**src/rtl/mmi_dbg_uart_host.sv**
```systemverilog
// UART debug host: turns 'R'/'W' command frames into single 32-bit MMIO cycles and sends the result back.
// The request registers one clock after the last frame byte; the bus may stall it for BUS_TIMEOUT clocks, and the release wait is unbounded.
module mmi_dbg_uart_host #(
    parameter int         CLKS_PER_BIT = 868,
    parameter logic [4:0] OPM_RD       = 5'b01011,
    parameter logic [4:0] OPM_WR       = 5'b10011,
    parameter int         BUS_TIMEOUT  = 4095,
    parameter int         GAP_TIMEOUT  = 65535
) (
    input  logic        clock,
    input  logic        reset,
    input  logic        uartRxD,
    output logic        uartTxD,
    output logic [31:0] mmioAddr,
    output logic [4:0]  mmioOpm,
    output logic [63:0] mmioOutData,
    input  logic [63:0] mmioInData,
    input  logic [1:0]  mmioOK,
    output logic        dbgBusy
);
    localparam int CW = $clog2(CLKS_PER_BIT);
    localparam int TW = $clog2(BUS_TIMEOUT + 1);
    localparam int GW = $clog2(GAP_TIMEOUT + 1);
    localparam logic [CW-1:0] BIT_END  = CW'(CLKS_PER_BIT - 1);
    localparam logic [CW-1:0] HALF_END = CW'(CLKS_PER_BIT / 2 - 1);
    localparam logic [TW-1:0] TMO_END  = TW'(BUS_TIMEOUT - 1);
    localparam logic [GW-1:0] GAP_END  = GW'(GAP_TIMEOUT - 1);

    typedef enum logic [2:0] {S_IDLE, S_ADDR, S_DATA, S_REQ, S_REL, S_RSP} state_t;
    typedef enum logic [1:0] {ST_OK, ST_FAULT, ST_TMO} status_t;

    state_t          state, next_state;
    status_t         status;
    logic            rx_s1, rx_s2, rx_s3, rx_act, rx_vld;
    logic [3:0]      rx_bit;
    logic [CW-1:0]   rx_cnt;
    logic [7:0]      rx_sr;
    logic [1:0]      byte_cnt;
    logic            is_wr;
    logic [31:0]     addr_sr, data_sr, rdata;
    logic [GW-1:0]   gap_cnt;
    logic [TW-1:0]   tmo_cnt;
    logic [2:0]      rsp_idx, load_idx;
    logic [7:0]      load_byte;
    logic            tx_act;
    logic [3:0]      tx_bit;
    logic [CW-1:0]   tx_cnt;
    logic [8:0]      tx_sr;
    logic            cmd_byte, gap_abort, req_live, bus_ack, bus_tmo;
    logic            tx_tick, tx_byte_end, last_byte;
    logic            unused_rd_hi;

    assign unused_rd_hi = ^mmioInData[63:32];
    assign dbgBusy      = (state != S_IDLE);

    // RX: bit 0 is the start bit (checked at half a bit), 1..8 data, 9 stop
    always_ff @(posedge clock) begin
        if (reset) begin
            rx_s1  <= 1'b1;
            rx_s2  <= 1'b1;
            rx_s3  <= 1'b1;
            rx_act <= 1'b0;
            rx_bit <= '0;
            rx_cnt <= '0;
            rx_sr  <= '0;
            rx_vld <= 1'b0;
        end else begin
            rx_s1  <= uartRxD;
            rx_s2  <= rx_s1;
            rx_s3  <= rx_s2;
            rx_vld <= 1'b0;
            if (!rx_act) begin
                if (rx_s3 && !rx_s2) begin
                    rx_act <= 1'b1;
                    rx_bit <= '0;
                    rx_cnt <= '0;
                end
            end else if (rx_cnt == ((rx_bit == 4'd0) ? HALF_END : BIT_END)) begin
                rx_cnt <= '0;
                rx_bit <= rx_bit + 4'd1;
                if (rx_bit == 4'd0) begin
                    if (rx_s2) rx_act <= 1'b0;
                end else if (rx_bit == 4'd9) begin
                    rx_act <= 1'b0;
                    rx_vld <= rx_s2;
                end else begin
                    rx_sr <= {rx_s2, rx_sr[7:1]};
                end
            end else begin
                rx_cnt <= rx_cnt + CW'(1);
            end
        end
    end

    assign cmd_byte    = rx_vld && (rx_sr == 8'h52 || rx_sr == 8'h57);
    assign gap_abort   = !rx_vld && (gap_cnt == GAP_END);
    assign req_live    = (mmioOpm != 5'd0);
    assign bus_ack     = req_live && mmioOK[0];
    assign bus_tmo     = req_live && (tmo_cnt == TMO_END);
    assign tx_tick     = tx_act && (tx_cnt == BIT_END);
    assign tx_byte_end = tx_tick && (tx_bit == 4'd9);
    assign last_byte   = (rsp_idx == ((!is_wr && status == ST_OK) ? 3'd4 : 3'd0));
    assign load_idx    = tx_act ? rsp_idx + 3'd1 : rsp_idx;

    always_comb begin
        load_byte = 8'h00;
        case (load_idx)
            3'd0: begin
                if (status == ST_OK)         load_byte = is_wr ? 8'h77 : 8'h72;
                else if (status == ST_FAULT) load_byte = 8'h21;
                else                         load_byte = 8'h3F;
            end
            3'd1:    load_byte = rdata[31:24];
            3'd2:    load_byte = rdata[23:16];
            3'd3:    load_byte = rdata[15:8];
            3'd4:    load_byte = rdata[7:0];
            default: load_byte = 8'h00;
        endcase
    end

    always_comb begin
        next_state = state;
        case (state)
            S_IDLE: if (cmd_byte) next_state = S_ADDR;
            S_ADDR: begin
                if (gap_abort) next_state = S_IDLE;
                else if (rx_vld && byte_cnt == 2'd3) next_state = is_wr ? S_DATA : S_REQ;
            end
            S_DATA: begin
                if (gap_abort) next_state = S_IDLE;
                else if (rx_vld && byte_cnt == 2'd3) next_state = S_REQ;
            end
            S_REQ:  if (bus_ack || bus_tmo) next_state = S_REL;
            S_REL:  if (mmioOK == 2'b00) next_state = S_RSP;
            S_RSP:  if (tx_byte_end && last_byte) next_state = S_IDLE;
            default: next_state = S_IDLE;
        endcase
    end

    always_ff @(posedge clock) begin
        if (reset) state <= S_IDLE;
        else       state <= next_state;
    end

    always_ff @(posedge clock) begin
        if (reset) begin
            byte_cnt    <= '0;
            is_wr       <= 1'b0;
            addr_sr     <= '0;
            data_sr     <= '0;
            gap_cnt     <= '0;
            tmo_cnt     <= '0;
            status      <= ST_OK;
            rdata       <= '0;
            rsp_idx     <= '0;
            mmioAddr    <= '0;
            mmioOutData <= '0;
            mmioOpm     <= '0;
        end else begin
            // opcode is only asserted once the request state is stable, so it drops on ack/timeout
            mmioOpm <= (state == S_REQ && next_state == S_REQ) ? (is_wr ? OPM_WR : OPM_RD) : 5'd0;
            if (rx_vld || (state != S_ADDR && state != S_DATA)) gap_cnt <= '0;
            else                                                gap_cnt <= gap_cnt + GW'(1);
            case (state)
                S_IDLE: begin
                    if (cmd_byte) begin
                        is_wr    <= (rx_sr == 8'h57);
                        byte_cnt <= '0;
                        data_sr  <= '0;
                        tmo_cnt  <= '0;
                    end
                end
                S_ADDR: begin
                    if (rx_vld) begin
                        addr_sr  <= {addr_sr[23:0], rx_sr};
                        byte_cnt <= byte_cnt + 2'd1;
                    end
                end
                S_DATA: begin
                    if (rx_vld) begin
                        data_sr  <= {data_sr[23:0], rx_sr};
                        byte_cnt <= byte_cnt + 2'd1;
                    end
                end
                S_REQ: begin
                    mmioAddr    <= addr_sr;
                    mmioOutData <= {32'h0, data_sr};
                    if (req_live) tmo_cnt <= tmo_cnt + TW'(1);
                    if (bus_ack) begin
                        status <= mmioOK[1] ? ST_FAULT : ST_OK;
                        if (!mmioOK[1]) rdata <= mmioInData[31:0];
                    end else if (bus_tmo) begin
                        status <= ST_TMO;
                    end
                end
                S_REL: rsp_idx <= '0;
                S_RSP: if (tx_byte_end) rsp_idx <= rsp_idx + 3'd1;
                default: ;
            endcase
        end
    end

    // TX: the next byte's start bit is loaded on the same clock the stop bit ends
    always_ff @(posedge clock) begin
        if (reset) begin
            tx_act  <= 1'b0;
            tx_bit  <= '0;
            tx_cnt  <= '0;
            tx_sr   <= '1;
            uartTxD <= 1'b1;
        end else if (state != S_RSP) begin
            tx_act  <= 1'b0;
            tx_cnt  <= '0;
            uartTxD <= 1'b1;
        end else if (!tx_act || (tx_byte_end && !last_byte)) begin
            tx_act  <= 1'b1;
            tx_bit  <= '0;
            tx_cnt  <= '0;
            tx_sr   <= {1'b1, load_byte};
            uartTxD <= 1'b0;
        end else if (tx_byte_end) begin
            tx_act  <= 1'b0;
            uartTxD <= 1'b1;
        end else if (tx_tick) begin
            tx_cnt  <= '0;
            tx_bit  <= tx_bit + 4'd1;
            uartTxD <= tx_sr[0];
            tx_sr   <= {1'b1, tx_sr[8:1]};
        end else begin
            tx_cnt <= tx_cnt + CW'(1);
        end
    end

endmodule
```
**config.mk**
```make
export PLATFORM = asap7
export DESIGN_NAME = mmi_dbg_uart_host
export DESIGN_NICKNAME = d
export VERILOG_FILES = /design/src/rtl/mmi_dbg_uart_host.sv
export SDC_FILE = /design/constraint.sdc
export NUM_CORES = 1
export LEC_CHECK = 0
export BUFFER_PORTS_ARGS = -buffer_cell BUFx2_ASAP7_75t_R
export CAP_MARGIN = 20
export CORE_MARGIN = 1.5
export CORE_UTILIZATION = 45
export CORNER = WC
export CTS_CLUSTER_DIAMETER = 40
export DETAILED_ROUTE_END_ITERATION = 10
export PLACE_DENSITY = 0.72
export SYNTH_ARGS = -nofsm -noshare
export SYNTH_HDL_FRONTEND = slang
export SYNTH_SLANG_ARGS = --single-unit
```
**constraint.sdc**
```tcl
# times in ps, capacitances in fF
create_clock -name clock -period 815 [get_ports clock]
set_clock_uncertainty 5 [all_clocks]
set_input_delay 122.25 -clock clock [delete_from_list [all_inputs] [get_ports clock]]
set_output_delay 122.25 -clock clock [all_outputs]
set_load 0.5 [all_outputs]
```
**asap7_excerpts/config.mk**
```make
# Some lines of asap7/config.mk
# A value set with ?= is a default, which the design's own settings replace.
export DONT_USE_CELLS          = *x1p*_ASAP7* *xp*_ASAP7*
export DONT_USE_CELLS          += SDF* ICG*
export MIN_ROUTING_LAYER       ?= M2
export MIN_CLK_ROUTING_LAYER   ?= M4
export MAX_ROUTING_LAYER       ?= M7
```
**asap7_excerpts/tech.lef**
```lef
# Some lines of asap7/lef/asap7_tech_1x_201209.lef
LAYER M2
  TYPE ROUTING ;
  DIRECTION HORIZONTAL ;
  WIDTH 0.018 ;
  PITCH 0.045 0.036 ;
END M2
LAYER M3
  TYPE ROUTING ;
  DIRECTION VERTICAL ;
  PITCH 0.036 ;
  WIDTH 0.018 ;
END M3
LAYER M4
  TYPE ROUTING ;
  DIRECTION HORIZONTAL ;
  PITCH 0.048 ;
  WIDTH 0.024 ;
END M4
LAYER M5
  TYPE ROUTING ;
  DIRECTION VERTICAL ;
  PITCH 0.048 ;
  WIDTH 0.024 ;
END M5
LAYER M6
  TYPE ROUTING ;
  DIRECTION HORIZONTAL ;
  PITCH 0.064 ;
  WIDTH 0.032 ;
END M6
LAYER M7
  TYPE ROUTING ;
  DIRECTION VERTICAL ;
  PITCH 0.064 ;
  WIDTH 0.032 ;
  TYPE ROUTING ;
  DIRECTION VERTICAL ;
END M7
# Some lines of asap7/lef/asap7sc7p5t_28_R_1x_220121a.lef
SITE asap7sc7p5t
  CLASS CORE ;
  SIZE 0.054 BY 0.270 ;
END asap7sc7p5t
```
**asap7_excerpts/setRC.tcl**
```tcl
# Some lines of asap7/setRC.tcl
# Resistance in kohm and capacitance in fF, per um of wire. Final timing uses extracted values instead.
set_layer_rc -layer M2 -resistance 4.62311E-02 -capacitance 1.84542E-01
set_layer_rc -layer M3 -resistance 3.63251E-02 -capacitance 1.53955E-01
set_layer_rc -layer M4 -resistance 2.03083E-02 -capacitance 1.89434E-01
set_layer_rc -layer M5 -resistance 1.93005E-02 -capacitance 1.71593E-01
set_layer_rc -layer M6 -resistance 1.18619E-02 -capacitance 1.76146E-01
set_layer_rc -layer M7 -resistance 1.25311E-02 -capacitance 1.47030E-01
set_wire_rc -signal -resistance 3.23151E-02 -capacitance 1.73323E-01
set_wire_rc -clock -resistance 5.13971E-02 -capacitance 1.44549E-01
```
**asap7_excerpts/cells.lib**
```liberty
/* Parts of the Liberty data used for synthesis and timing (excerpt, values as in the source).
   Cells: for some kinds of gate, the type with the most total area after synthesis of the first
   run. It also covers part of the worst setup path after layout of the first run. Delay tables are
   given for some arcs of that path. Units and nominal conditions, the same in each file, are given
   once. Other cells, attributes and tables are omitted. */
/* asap7/lib/NLDM/asap7sc7p5t_INVBUF_RVT_SS_nldm_220122.lib.gz */
library (asap7sc7p5t_INVBUF_RVT_SS_nldm_211120) {
  delay_model : table_lookup;
  capacitive_load_unit (1,ff);
  leakage_power_unit : "1pW";
  time_unit : "1ps";
  voltage_unit : "1V";
  input_threshold_pct_fall : 50;
  input_threshold_pct_rise : 50;
  nom_temperature : 100;
  nom_voltage : 0.63;
  output_threshold_pct_fall : 50;
  output_threshold_pct_rise : 50;
  slew_lower_threshold_pct_fall : 10;
  slew_lower_threshold_pct_rise : 10;
  slew_upper_threshold_pct_fall : 90;
  slew_upper_threshold_pct_rise : 90;
  operating_conditions (PVT_0P63V_100C) {
    process : 1;
    temperature : 100;
    voltage : 0.63;
  }
  cell (BUFx2_ASAP7_75t_R) {
    area : 0.0729;
    leakage_power () {
      value : 1885.9;
    }
    pin (Y) {
      direction : output;
      function : "A";
      max_capacitance : 92.16;
    }
    pin (A) {
      direction : input;
      capacitance : 0.5065;
    }
  }
  cell (INVx1_ASAP7_75t_R) {
    area : 0.04374;
    leakage_power () {
      value : 707.158;
    }
    pin (Y) {
      direction : output;
      function : "!A";
      max_capacitance : 46.08;
    }
    pin (A) {
      direction : input;
      capacitance : 0.578766;
    }
  }
}
/* asap7/lib/NLDM/asap7sc7p5t_OA_RVT_SS_nldm_211120.lib.gz */
library (asap7sc7p5t_OA_RVT_SS_nldm_211120) {
  cell (OA211x2_ASAP7_75t_R) {
    area : 0.11664;
    leakage_power () {
      value : 2244.72;
    }
    pin (Y) {
      direction : output;
      function : "(A1 * B * C) + (A2 * B * C)";
      max_capacitance : 92.16;
    }
    pin (A1) {
      direction : input;
      capacitance : 0.452518;
    }
    pin (A2) {
      direction : input;
      capacitance : 0.481403;
    }
    pin (B) {
      direction : input;
      capacitance : 0.364942;
    }
    pin (C) {
      direction : input;
      capacitance : 0.375156;
    }
  }
}
/* asap7/lib/NLDM/asap7sc7p5t_SEQ_RVT_SS_nldm_220123.lib */
library (asap7sc7p5t_SEQ_RVT_SS_nldm_220123) {
  lu_table_template (delay_template_7x7) {
    variable_1 : input_net_transition;
    variable_2 : total_output_net_capacitance;
  }
  cell (DFFHQNx1_ASAP7_75t_R) {
    area : 0.2916;
    leakage_power () {
      value : 3148.24;
    }
    pin (QN) {
      direction : output;
      function : "IQN";
      max_capacitance : 46.08;
      timing () {
        related_pin : "CLK";
        timing_sense : non_unate;
        timing_type : rising_edge;
        cell_rise (delay_template_7x7) {
          index_1 ("5, 10, 20, 40, 80, 160, 320");
          index_2 ("0.72, 1.44, 2.88, 5.76, 11.52, 23.04, 46.08");
          values ( \
            "68.8935, 76.5347, 89.0468, 110.158, 148.157, 222.098, 369.315", \
            "70.7005, 78.3365, 90.8545, 111.962, 149.964, 223.905, 371.122", \
            "74.3807, 82.0118, 94.5251, 115.641, 153.635, 227.579, 374.803", \
            "81.1795, 88.81, 101.323, 122.435, 160.434, 234.392, 381.591", \
            "91.51, 99.1698, 111.686, 132.8, 170.79, 244.732, 391.961", \
            "106.218, 113.873, 126.389, 147.51, 185.513, 259.439, 406.666", \
            "126.752, 134.408, 146.944, 168.06, 206.058, 280.033, 427.459" \
          );
        }
      }
    }
    pin (CLK) {
      direction : input;
      capacitance : 0.446638;
    }
    pin (D) {
      direction : input;
      capacitance : 0.524726;
    }
    ff (IQN,IQNN) {
      clocked_on : "CLK";
      next_state : "!D";
    }
  }
}
/* asap7/lib/NLDM/asap7sc7p5t_SIMPLE_RVT_SS_nldm_211120.lib.gz */
library (asap7sc7p5t_SIMPLE_RVT_SS_nldm_211120) {
  lu_table_template (delay_template_7x7_x1) {
    variable_1 : input_net_transition;
    variable_2 : total_output_net_capacitance;
  }
  cell (AND2x2_ASAP7_75t_R) {
    area : 0.08748;
    pin (Y) {
      direction : output;
      function : "(A * B)";
      max_capacitance : 92.16;
      timing () {
        related_pin : "B";
        timing_sense : positive_unate;
        timing_type : combinational;
        cell_fall (delay_template_7x7_x1) {
          index_1 ("5, 10, 20, 40, 80, 160, 320");
          index_2 ("1.44, 2.88, 5.76, 11.52, 23.04, 46.08, 92.16");
          values ( \
            "28.4799, 33.1928, 41.1152, 55.6228, 83.7529, 139.663, 251.243", \
            "30.1334, 34.8366, 42.7967, 57.3146, 85.4659, 141.352, 252.937", \
            "33.7086, 38.4094, 46.3877, 60.9097, 89.1309, 145.002, 256.54", \
            "40.9098, 45.5245, 53.4123, 67.8477, 96.0312, 151.862, 263.44", \
            "52.0512, 57.0897, 65.2995, 79.9126, 107.983, 163.351, 274.894", \
            "67.3305, 72.7524, 81.4372, 96.4364, 124.595, 180.207, 290.629", \
            "87.5312, 93.6967, 103.125, 118.586, 147.11, 203.057, 314.595" \
          );
        }
      }
    }
    pin (A) {
      direction : input;
      capacitance : 0.447496;
    }
    pin (B) {
      direction : input;
      capacitance : 0.490388;
    }
  }
  cell (NAND2x1_ASAP7_75t_R) {
    area : 0.08748;
    leakage_power () {
      value : 1019.9;
    }
    pin (Y) {
      direction : output;
      function : "(!A) + (!B)";
      max_capacitance : 46.08;
    }
    pin (A) {
      direction : input;
      capacitance : 0.924899;
    }
    pin (B) {
      direction : input;
      capacitance : 0.924444;
    }
  }
  cell (OR3x1_ASAP7_75t_R) {
    area : 0.08748;
    pin (Y) {
      direction : output;
      function : "(A) + (B) + (C)";
      max_capacitance : 46.08;
      timing () {
        related_pin : "B";
        timing_sense : positive_unate;
        timing_type : combinational;
        cell_fall (delay_template_7x7_x1) {
          index_1 ("5, 10, 20, 40, 80, 160, 320");
          index_2 ("0.72, 1.44, 2.88, 5.76, 11.52, 23.04, 46.08");
          values ( \
            "42.4077, 47.9222, 56.9502, 72.4398, 101.04, 156.972, 268.35", \
            "43.5176, 49.032, 58.0555, 73.559, 102.169, 158.074, 269.471", \
            "45.6194, 51.1394, 60.1678, 75.676, 104.29, 160.214, 271.598", \
            "49.9718, 55.5064, 64.4964, 80.0209, 108.62, 164.55, 275.939", \
            "57.4705, 63.2275, 72.5394, 88.192, 116.881, 172.776, 284.184", \
            "68.266, 74.3146, 83.9435, 100.062, 129.31, 185.488, 296.961", \
            "84.5039, 91.0734, 101.278, 117.925, 147.395, 203.894, 316.015" \
          );
        }
      }
    }
    pin (A) {
      direction : input;
      capacitance : 0.549179;
    }
    pin (B) {
      direction : input;
      capacitance : 0.510903;
    }
    pin (C) {
      direction : input;
      capacitance : 0.511424;
    }
  }
}
```
==> Word-level counts from Yosys, hierarchy flattened <==
Index checks and enable logic that the tools add are counted.
{ "op_classes": {"n_addsub": 8, "mul": 0, "n_div": 0, "n_lt_le_gt_ge": 0, "eq_ne": 31, "shift": 0, "mux": 56, "n_bitwise": 7, "reduce_logical": 55} }
{ "ops": {"columns": ["operator", "count"], "rows": [
  ["2-to-1 mux 32 bit", 2],
  ["one-hot mux 32 bit (2 select lines)", 1],
  ["2-to-1 mux 10 bit", 5],
  ["one-hot mux 8 bit (5 select lines)", 1],
  ["2-to-1 mux 3 bit", 12],
  ["2-to-1 mux 9 bit", 3],
  ["2-to-1 mux 12 bit", 2],
  ["2-to-1 mux 4 bit", 6],
  ["one-hot mux 12 bit (2 select lines)", 1],
  ["adder 10 x 1 -> 10 bit, second input constant", 2],
  ["one-hot mux 3 bit (6 select lines)", 1],
  ["adder 16 x 1 -> 16 bit, second input constant", 1],
  ["== test 16 bit, second input constant", 1],
  ["== test 8 x 7 -> 1 bit, second input constant", 2],
  ["nonzero test 2 bit", 8],
  ["== test 3 x 2 -> 1 bit, second input constant", 5],
  ["AND reduction 3 bit", 5],
  ["logical AND 1 bit", 13],
  ["2-to-1 mux 1 bit", 13],
  ["adder 12 x 1 -> 12 bit, second input constant", 1],
  ["== test 12 bit, second input constant", 1],
  ["== test 10 bit", 1],
  ["== test 10 bit, second input constant", 1],
  ["2-to-1 mux 5 bit", 2],
  ["31 further kinds", 67]
]} }
{ "word_totals": {"regBits": 256, "latchBits": 0, "ram_bits": 0, "rom_bits": 0, "output_inout_bits": 103, "wordCells": 183, "memories": 0} }

==> Longest topological paths before layout <==
Gate-level depths: netlist of the first run.
{ "logic_depth": {"depth_word": 11, "ltp_mapped": 10, "mapped_depth_nobuf": 6} }

==> Least setup slack after synthesis of the first run <==
Ideal clock, no wire load.
{ "synth_path": {"path_type": "reg-to-reg", "startpoint": "register state[2]", "endpoint": "register rdata[25]", "setup_time_ps": 27.6, "arrival_ps": 472.6, "t_required_ps": 782.4, "setup_slack_ps": 309.9, "path_stages_with_launch": 11, "n_path_buf": 4, "synth_period_minus_slack_ps": 505.1, "path_cell_list": "DFFHQNx1 INVx1 OR3x1 OR2x2 BUFx6f OR3x1 BUFx6f BUFx4f NAND2x1 OA211x2 BUFx2"} }
{ "synth_via": {"elab_chain_len": 2} }
{ "synth_lines": {"columns": ["item", "line_no", "source"], "rows": [
  ["from (decl)", "32", "state_t state, next_state;"],
  ["from (signal assigned)", "142", "else state <= next_state;"],
  ["== test 3 x 2 -> 1 bit", "164", "case (state)"],
  ["AND reduction 3 bit (no line)", null, null],
  ["to (signal assigned)", "191", "if (!mmioOK[1]) rdata <= mmioInData[31:0];"],
  ["to (decl)", "40", "logic [31:0] addr_sr, data_sr, rdata;"]
]} }
Every way passes these cells.
A chain may end at the register's enable or synchronous reset.

==> Final worst setup path of the first run <==
{ "layout_path": {"startpoint": "register state[0]", "endpoint": "register data_sr[7]"} }
{ "layout_via": {"elab_chain_len": 3, "elab_cells_between_ends": 7, "classes_between": "eq/ne (3); mux (1); reduce/logical (3)"} }
{ "layout_lines": {"columns": ["item", "line_no", "source"], "rows": [
  ["== test 3 x 2 -> 1 bit or zero test 3 bit (tied branches)", "164", null],
  ["inequality test 2 bit (no line) or nonzero test 2 bit (tied branches)", null, null],
  ["AND reduction 3 bit (no line)", null, null],
  ["to (signal assigned)", "181", "data_sr <= {data_sr[23:0], rx_sr};"],
  ["to (decl)", "40", null]
]} }
Parallel ways exist; a longest one is shown, timed or not.

==> Cells and area after synthesis of the first run, for the excerpt's cell types <==
{ "synth_cell_usage": {"columns": ["lib_cell", "count", "total_area_um2"], "rows": [
  ["DFFHQNx1", 253, 73.775],
  ["BUFx2", 237, 17.277],
  ["OA211x2", 148, 17.263],
  ["NAND2x1", 174, 15.222],
  ["INVx1", 151, 6.605],
  ["OR3x1", 75, 6.561],
  ["AND2x2", 27, 2.362],
  ["other types (35)", 339, 36.188],
  ["total", 1404, 175.252]
]} }

==> Cell delays on the worst setup path of the routed design of the first run <==
Loads are pin plus wire capacitance. Wire resistance can move a delay away from a plain table lookup.
{ "layout_path_start": {"path_type": "reg-to-reg", "launch_clk_at_ps": 151.2} }
{ "layout_path_arcs": {"columns": ["lib_cell", "pins", "edges", "input_wire_delay_ps", "in_slew_ps", "fanout", "load_fF", "arc_delay_ps"], "rows": [
  ["DFFHQNx1", "CLK -> QN", "rise -> rise", 0.0, 23.0, 12, 10.84, 149.6],
  ["INVx1", "A -> Y", "rise -> fall", 0.9, 173.5, 2, 1.14, 40.4],
  ["OR3x1", "B -> Y", "fall -> fall", 0.1, 46.3, 11, 8.74, 94.8],
  ["OR2x2", "B -> Y", "fall -> fall", 1.5, 103.8, 27, 20.02, 106.3],
  ["AND2x2", "B -> Y", "fall -> fall", 2.7, 119.7, 8, 5.36, 71.9],
  ["OR3x1", "C -> Y", "fall -> fall", 0.3, 38.6, 1, 1.13, 52.8],
  ["AOI21x1", "A2 -> Y", "fall -> rise", 0.1, 25.1, 1, 0.64, 19.2]
]} }
{ "layout_capture": {"arrival_ps": 691.8, "t_required_ps": 928.6, "setup_slack_ps": 236.8} }

==> out/qor.txt, run 1 <==
Max Freq - 1730 MHz
Placed instance area - 170 µm²
Top-area cell type share of the netlist area - 0.421
Gr ovfl total - 0
Final Wtd Congestion - 0.543
Status - complete, no violations
Starting Density - 0.457
Final setup viols - 0
P_leak - 2390 nW
Post-synth ARST share - 0
Number of global-route vias before repair - 9722
Place WS - 250 ps
Design Power - 0.515 mW
Post-route setup slack - 237 ps
Final instance area - 176 µm²
Layout cell share with drive strength beyond 1 - 0.314
Worst VDD drop - 1.09 mV
Most area-consuming cells after synthesis - DFFHQNx1 42%, BUFx2 9.9%, OA211x2 9.9%, NAND2x1 8.7%, INVx1 3.8%
Routed wire per std cell - 1.97 µm
Count of cell types in the netlist - 42
Initial drt markers - 295
Ys flop type - DFFHQNx1
H-tree depth - 1
CP max FO - 27
I/O pin count - 172
Rel. slew slack - 0.289
Detailed-route via count - 10636
Placement row count - 72
Crit path kind - reg -> reg
Worst-Margin Slew - 228 ps
Worst-Skew Late Latency - 153 ps
Drc violations - 0
Die Y - 22.7 µm
Post-DP HPWL - 2010 µm
Seq/Total Area, Yosys - 0.421
Power Density - 2920 nW/µm²
CTS Root Cell - BUFx4
Die area - 517 µm²
CP Data Arrival Time - 692 ps
Final worst path period need - 578 ps
Core ar. - 383 µm²
Final net count - 1392
Syn Area/Cell - 0.125 µm²
Worst min path class - in -> reg
WP data required - 929 ps
Slowest CP cell - DFFHQNx1
First-pass GRT wire length - 4660 µm
Cell mode on critical path - OR3x1
Count leader, synth - DFFHQNx1
Most frequent cells after synthesis - 253 x DFFHQNx1, 237 x BUFx2, 174 x NAND2x1
CTS tree - built
Final Cycle Share - 0.709
Largest net degree at the start of global routing - 109
Remaining antenna violation count - 0
Final setup TNS - 0 ps
N_diodes - 0
Register area - 73.8 µm²
Die W - 22.7 µm
IO Port Bufs - 106
Crit path largest cell delay - 150 ps
Worst path cell trace - INVx1 > OR3x1 > OR2x2 > AND2x2 > OR3x1 > AOI21x1
Sink Count - 253
Worst-path clk slew - 23 ps
Num CTS Buffers - 30
Syn-to-layout area delta - 0.698%
# resized after CTS - 0
Clock buffer depth - 3
Hold Vio Cnt, Final - 0
Number of max-cap violations - 0
Filler cell count - 1853
Area leader, netlist - DFFHQNx1
Via density - 7.20
Crit end category - flip-flop
Max Slew Vio Count - 0
Post-synthesis instance total - 1404
Footprint of the multi-input gates - 75.1 µm²
Yosys warns - 1
Synth Register Bits - 253
Critical path launch point type - flip-flop
Total track usage - 0.0663
First-pass DRT Iterations - 4
Mapped cell area - 175 µm²
Unrepaired setup endpoints after global routing - false
Drt total wl - 2920 µm
## through the flow
step | util | hold slack (ps) | cells
3_3_place_gp | 0.443 | 64.1 | 1434
4_1_cts | 0.461 | 9.77 | 1478
3_5_place_dp | 0.443 | 63.1 | 1434
5_1_grt | 0.461 | 1.36 | 1478
2_1_floorplan | - | 62.4 | 1436
6_report | 0.461 | 14.4 | 1478
## placed cells by master, fill, tap and decap left out, types with 2 or more instances in the layout
cell / synthesis / final
OA222x2: 3 / 3
OA22x2: 2 / 2
DFFHQNx1: 253 / 253
AOI211x1: 6 / 6
TIELOx1: 1 / 33
BUFx5: 0 / 3
XNOR2x2: 6 / 6
AO221x1: 6 / 6
AND3x1: 47 / 47
AND2x2: 27 / 27
BUFx4: 0 / 3
AND4x1: 11 / 11
BUFx8: 0 / 27
OAI22x1: 6 / 6
OR5x1: 7 / 7
BUFx2: 237 / 115
OAI21x1: 18 / 18
OR4x1: 12 / 12
INVx1: 151 / 150
OR2x2: 22 / 22
BUFx4f: 1 / 5
AO32x1: 6 / 6
NAND2x1: 174 / 174
OR3x1: 75 / 75
BUFx6f: 6 / 2
OA21x2: 36 / 36
AOI21x1: 30 / 30
AOI22x1: 2 / 2
AND5x1: 4 / 4
AO21x1: 27 / 27
NOR2x1: 45 / 45
NAND3x1: 2 / 2
OA211x2: 148 / 148
BUFx3: 16 / 2
XOR2x2: 7 / 7
## repair_timing
item	in CTS	in global routing
setup buffers	0	0
hold endpoints to repair	1	0
hold buffers	1	0
## metal layers
layer,wire (µm),global-route usage,vias up
M1,-,-,4316
M2,1230,0.160,5712
M3,1370,0.129,512
M4,244,0.0218,96
M5,78,0.0134,0
M6,0,0,0
M7,0,0,-
## state kept, by name (all words and copies together), names as in the netlist, 2 cells and up
| register | cells |
|---|---|
| addr_sr | 32 |
| byte_cnt | 2 |
| data_sr | 32 |
| gap_cnt | 16 |
| mmioAddr | 32 |
| mmioOpm | 3 |
| mmioOutData | 32 |
| rdata | 32 |
| rsp_idx | 3 |
| rx_bit | 4 |
| rx_cnt | 10 |
| rx_sr | 8 |
| state | 3 |
| status | 2 |
| tmo_cnt | 12 |
| tx_bit | 4 |
| tx_cnt | 10 |
| tx_sr | 8 |
## worst max-delay path: cells and delay by family (launching register included)
kind / cells / cell delay, ps
flops: 1 / 150
compound gates: 1 / 19
simple gates: 4 / 326
buf+inv: 1 / 40
## report_power, final
group / leakage (nW) / internal (mW) / switching (mW)
Clock: 120 / 0.118 / 0.0949
Sequential: 643 / 0.290 / 0.000404
Combinational: 1630 / 0.00320 / 0.00672
Total: 2390 / 0.411 / 0.102
## final timing paths
path	startpoint	endpoint	slack, ps	cells past startpoint
hold / removal	mmioInData[24]	rdata[24]$_SDFFE_PP0P_	14	2
hold reg to reg	rx_s1$_SDFF_PP1_	rx_s2$_SDFF_PP1_	50	1
setup reg to reg	state[0]$_SDFF_PP0_	data_sr[7]$_SDFFE_PP0P_	237	6
setup / recovery	state[0]$_SDFF_PP0_	data_sr[7]$_SDFFE_PP0P_	237	6
## kinds of logic after synthesis
family          after synthesis  share of synthesized area
compound gates              292                      0.193
xor+xnor                     13                     0.0119
buf+inv                     412                      0.150
flops                       253                      0.421
other cells                   1                   0.000250
simple gates                433                      0.223
## area by class of cell
cell class	count	area share
Multi-Input combinational cell	738	0.426
Sequential cell	253	0.418
Timing Repair Buffer	115	0.0492
Inverter	152	0.0380
Clock buffer	43	0.0372
Tap cell	144	0.0238
Tie cell	33	0.00818
Power figures use the tool's default switching activity.
==> inputs of run 2 (changes only) <==
- clock period: 815 -> 570 ps (I/O delays scaled with it)
==> run 2 against run 1 <==
Cell area rose by 5.0%. Worst hold slack improved by 0.40 ps. Setup slack got worse by 180 ps. Sequential cell count did not move. Clock power rose by 67%. Core utilization rose by 2.3 points. Global-route usage rose by 0.21 points. Sequential share of layout area fell by 2.0 points. Combinational power rose by 97%. Die area did not move.
==> out/qor.txt, run 2 (synthesis gave the netlist of run 1 again) <==
Number of max-cap violations - 0
Filler cell count - 1794
Register area - 73.8 µm²
Crit path largest cell delay - 103 ps
# resized after CTS - 0
Final Wtd Congestion - 0.561
First-pass GRT wire length - 4820 µm
Critical path launch point type - flip-flop
Final worst path period need - 515 ps
Largest net degree at the start of global routing - 86
Power Density - 4290 nW/µm²
First-pass DRT Iterations - 4
DR WL M4 - 278 µm
IO Port Bufs - 106
Worst-Skew Late Latency - 153 ps
Final Cycle Share - 0.903
Most frequent cells in the layout - 253 x DFFHQNx1, 205 x BUFx2, 174 x NAND2x1
CTS Root Cell - BUFx4
Post-DP HPWL - 2080 µm
Post-CTS Hold Buffers - 40
Hold Vio Cnt, Final - 0
Total track usage - 0.0684
Cell mode on critical path - AND5x1
Die W - 22.7 µm
Gr ovfl total - 0
Final net count - 1484
Worst-path clk slew - 24 ps
Worst min path class - in -> reg
Initial drt markers - 265
Worst VDD drop - 1.72 mV
Crit end category - flip-flop
Footprint of the multi-input gates - 75.1 µm²
M3 wire len - 1460 µm
Die Y - 22.7 µm
Syn-to-layout area delta - 5.71%
Detailed-route via count - 11259
Design Power - 0.795 mW
Crit path kind - reg -> reg
CTS tree - built
Routed wire per std cell - 1.95 µm
Num CTS Buffers - 30
H-tree depth - 1
Layout cell share with drive strength beyond 1 - 0.364
Placement row count - 72
Drc violations - 0
Fin util - 0.483
Sink Count - 253
Core ar. - 383 µm²
Commonest non-fill, non-tap cell in the layout - DFFHQNx1
Placed cells - 1454
Unrepaired setup endpoints after global routing - false
CP max FO - 16
Post-CTS Setup Bufs - 0
WP buf/inv - 1
Number of global-route vias before repair - 10048
Via density - 7.11
Max Slew Vio Count - 0
CP Data Arrival Time - 651 ps
Final setup TNS - 0 ps
Clock buffer depth - 3
Max Freq - 1940 MHz
Starting Density - 0.457
Worst-Margin Slew - 251 ps
Status - complete, no violations
Rel. slew slack - 0.215
Place WS - 60.5 ps
I/O pin count - 172
Cell family with most CP delay - simple AND/OR/NAND/NOR gates
WP data required - 706 ps
N_diodes - 0
Final setup viols - 0
Post-route setup slack - 55.3 ps
Die area - 517 µm²
Worst path cell trace - NOR2x1 > AND5x1 > AND5x1 > OR3x2 > BUFx5 > OR4x1 > AO21x1
Slowest CP cell - DFFHQNx1
Remaining antenna violation count - 0
Drt total wl - 3090 µm
WL M2 - 1260 µm
P_leak - 2540 nW
Non-Filler Instances - 1583
run 2: changes by cell type in the layout (fill, tap and decap cells not counted):
| cell | change |
|---|---|
| BUFx6f | +3 |
| BUFx2 | +90 |
| BUFx10 | +5 |
| BUFx5 | +1 |
| BUFx3 | +2 |
| BUFx4f | +4 |
run 2: worst register-to-register path: cells and delay by family (launching register included):
kind                   cells  stage delay [ps]
AO/OA/AOI/OAI              1               35
buffers and inverters      1               66
flip-flops                 1              103
AND/OR/NAND/NOR            5              297
run 2: where the power goes:
part	internal (mW)	switching [mW]
sequential	0.414	0.000563
clock	0.212	0.145
combinational	0.00955	0.0116
run 2: routing by layer:
layer  track usage  vias up  part of all wire
M2           0.163     6082              0.41
M4          0.0219      106             0.090
M5          0.0144        0             0.030
M7               0        -                 0
M3           0.134      558              0.47
M1               -     4513                 -
M6               0        0                 0
run 2: path summary, 6_finish.rpt:
kind / to / slack (ps) / depth (start not counted) / from
worst max register to register: tx_sr[7]$_SDFFE_PP1P_ / 55 / 7 / tx_cnt[0]$_SDFFE_PP0N_
worst min register to register: rx_s2$_SDFF_PP1_ / 59 / 1 / rx_s1$_SDFF_PP1_
worst min-delay path: rx_act$_SDFF_PP0_ / 15 / 4 / reset
worst max-delay path: tx_sr[7]$_SDFFE_PP1P_ / 55 / 7 / tx_cnt[0]$_SDFFE_PP0N_
run 2: cell type report:
| type | count | share of cell area |
|---|---|---|
| Clock buffer | 56 | 0.0450 |
| Inverter | 152 | 0.0362 |
| Multi-Input combinational cell | 738 | 0.405 |
| Sequential cell | 253 | 0.398 |
| Tap cell | 144 | 0.0227 |
| Tie cell | 33 | 0.00779 |
| Timing Repair Buffer | 207 | 0.0847 |
run 2: stage by stage:
step	cell area, µm²	hold WS, ps
final	185	14.8
after global routing	185	9.98
after CTS	183	0.865
after detailed placement	172	64.7
after global placement	172	63.8
after floorplan	177	62.4
==> inputs of run 3 (changes only) <==
- GPL_ROUTABILITY_DRIVEN: unset -> 0
- MAX_ROUTING_LAYER: unset -> M5
==> run 3 against run 2 <==
Fmax grew 0.70%. Routed wire length shrank 2.8%. First-iteration DRC count grew 49%. Final cell count shrank 2.7%. Critical path depth is the same. Critical path type unchanged. Critical endpoint is now tx_sr[1]$_SDFFE_PP1P_. Highest routed layer unchanged.
==> out/qor.txt, run 3 (synthesis gave the netlist of run 1 again) <==
CP max FO - 17
I/O pin count - 172
Placement row count - 72
Final Cycle Share - 0.897
Hold Vio Cnt, Final - 0
Hold_sp - reset
Final setup TNS - 0 ps
Syn-to-layout area delta - 3.54%
Worst-Skew Late Latency - 138 ps
WL M2 - 1300 µm
First-pass DRT Iterations - 4
Crit end category - flip-flop
IO Port Bufs - 106
Worst-path clk slew - 23 ps
Worst VDD drop - 1.31 mV
Drt total wl - 3010 µm
Critical path launch point type - flip-flop
Reg2reg start - tx_cnt[1]$_SDFFE_PP0N_
# resized after CTS - 0
Unrepaired setup endpoints after global routing - false
Total track usage - 0.0889
Number of global-route vias before repair - 10038
Clock buffer depth - 3
Core ar. - 383 µm²
Fin Hold WS - 9.99 ps
Die Y - 22.7 µm
Worst-Margin Slew - 233 ps
WP data required - 690 ps
Largest net degree at the start of global routing - 71
CTS tree - built
Post-DP HPWL - 2060 µm
Drc violations - 0
Starting Density - 0.457
Initial drt markers - 394
H-tree depth - 2
R2R cell count - 7
Power Density - 4210 nW/µm²
Max Freq - 1960 MHz
Layout cell share with drive strength beyond 1 - 0.345
Die area - 517 µm²
Remaining antenna violation count - 0
Hold path endpoint - rx_cnt[2]$_SDFFE_PP0P_
Post-CTS Hold Buffers - 36
Die W - 22.7 µm
Final net count - 1448
CP Data Arrival Time - 631 ps
Sink Count - 253
Post-CTS Setup Bufs - 0
Crit path kind - reg -> reg
Commonest non-fill, non-tap cell in the layout - DFFHQNx1
Via density - 7.07
Worst min path class - in -> reg
Status - complete, no violations
Final setup viols - 0
Capture point of the worst reg-to-reg path - tx_sr[1]$_SDFFE_PP1P_
Num CTS Buffers - 34
CTS Root Cell - BUFx4
Reg2Reg Setup Slack - 59 ps
Rel. slew slack - 0.271
Gr ovfl total - 0
Max Slew Vio Count - 0
Most frequent cells in the layout - 253 x DFFHQNx1, 174 x NAND2x1, 164 x BUFx2
Final worst path period need - 511 ps
DR WL M4 - 214 µm
P_leak - 2480 nW
N_diodes - 0
Detailed-route via count - 10889
Routed wire per std cell - 1.95 µm
First-pass GRT wire length - 4780 µm
WHS Path Cells - 3
M3 wire len - 1400 µm
Number of max-cap violations - 0
[run 3: power by group]
group	leakage (nW)	switching (mW)	internal, mW	total (mW)
Sequential	643	0.000566	0.415	0.416
Clock	134	0.143	0.185	0.328
Combinational	1700	0.0106	0.00713	0.0194
Total	2480	0.155	0.607	0.764
[run 3: critical path: stages (launching register included)]
cell and delay, ps:
DFFHQNx1 98, NOR2x1 40, AND5x1 82, AND5x1 77
OR3x2 78, BUFx6f 53, AOI21x1 15, AO221x1 50
[run 3: cell type report]
cell class,instances,area [µm²]
well taps,144,4.20
repair buffers,167,12.7
clock buffers,51,7.32
fillers,1874,202
multi-input cells,738,75.1
flip-flops and latches,253,73.8
inverters,152,6.71
clock inverters,2,0.190
tie cells,33,1.44
[run 3: through the flow]
step	instance area [µm²]	instances	power, mW	worst slack [ps]	util
3_5_place_dp	171	1450	0.446	60.4	0.447
2_1_floorplan	177	1436	0.445	64.9	-
5_1_grt	181	1540	0.785	39.6	0.474
4_1_cts	181	1539	0.769	58.3	0.473
3_3_place_gp	171	1450	0.446	66.5	0.447
6_report	181	1540	0.764	58.9	0.474
[run 3: how the worst max path moves through the flow]
stage / start / endpoint / slack (ps) / cells after the start
CTS: tx_cnt[1]$_SDFFE_PP0N_ / tx_sr[1]$_SDFFE_PP1P_ / 58 / 7
detailed placement: tx_cnt[1]$_SDFFE_PP0N_ / tx_bit[2]$_SDFFE_PP0P_ / 60 / 6
global route: tx_cnt[1]$_SDFFE_PP0N_ / tx_sr[1]$_SDFFE_PP1P_ / 40 / 7
global placement: tx_cnt[1]$_SDFFE_PP0N_ / tx_bit[2]$_SDFFE_PP0P_ / 67 / 6
finish: tx_cnt[1]$_SDFFE_PP0N_ / tx_sr[1]$_SDFFE_PP1P_ / 59 / 7
floorplan: state[2]$_SDFF_PP0_ / rdata[25]$_SDFFE_PP0P_ / 65 / 10
[run 3: metal layers]
| layer | GRT usage | part of all wire | vias to the layer above |
|---|---|---|---|
| M1 | - | - | 4434 |
| M2 | 0.164 | 0.43 | 5910 |
| M3 | 0.134 | 0.47 | 455 |
| M4 | 0.0204 | 0.071 | 90 |
| M5 | 0.0156 | 0.028 | 0 |
| M6 | - | 0 | 0 |
| M7 | - | 0 | - |
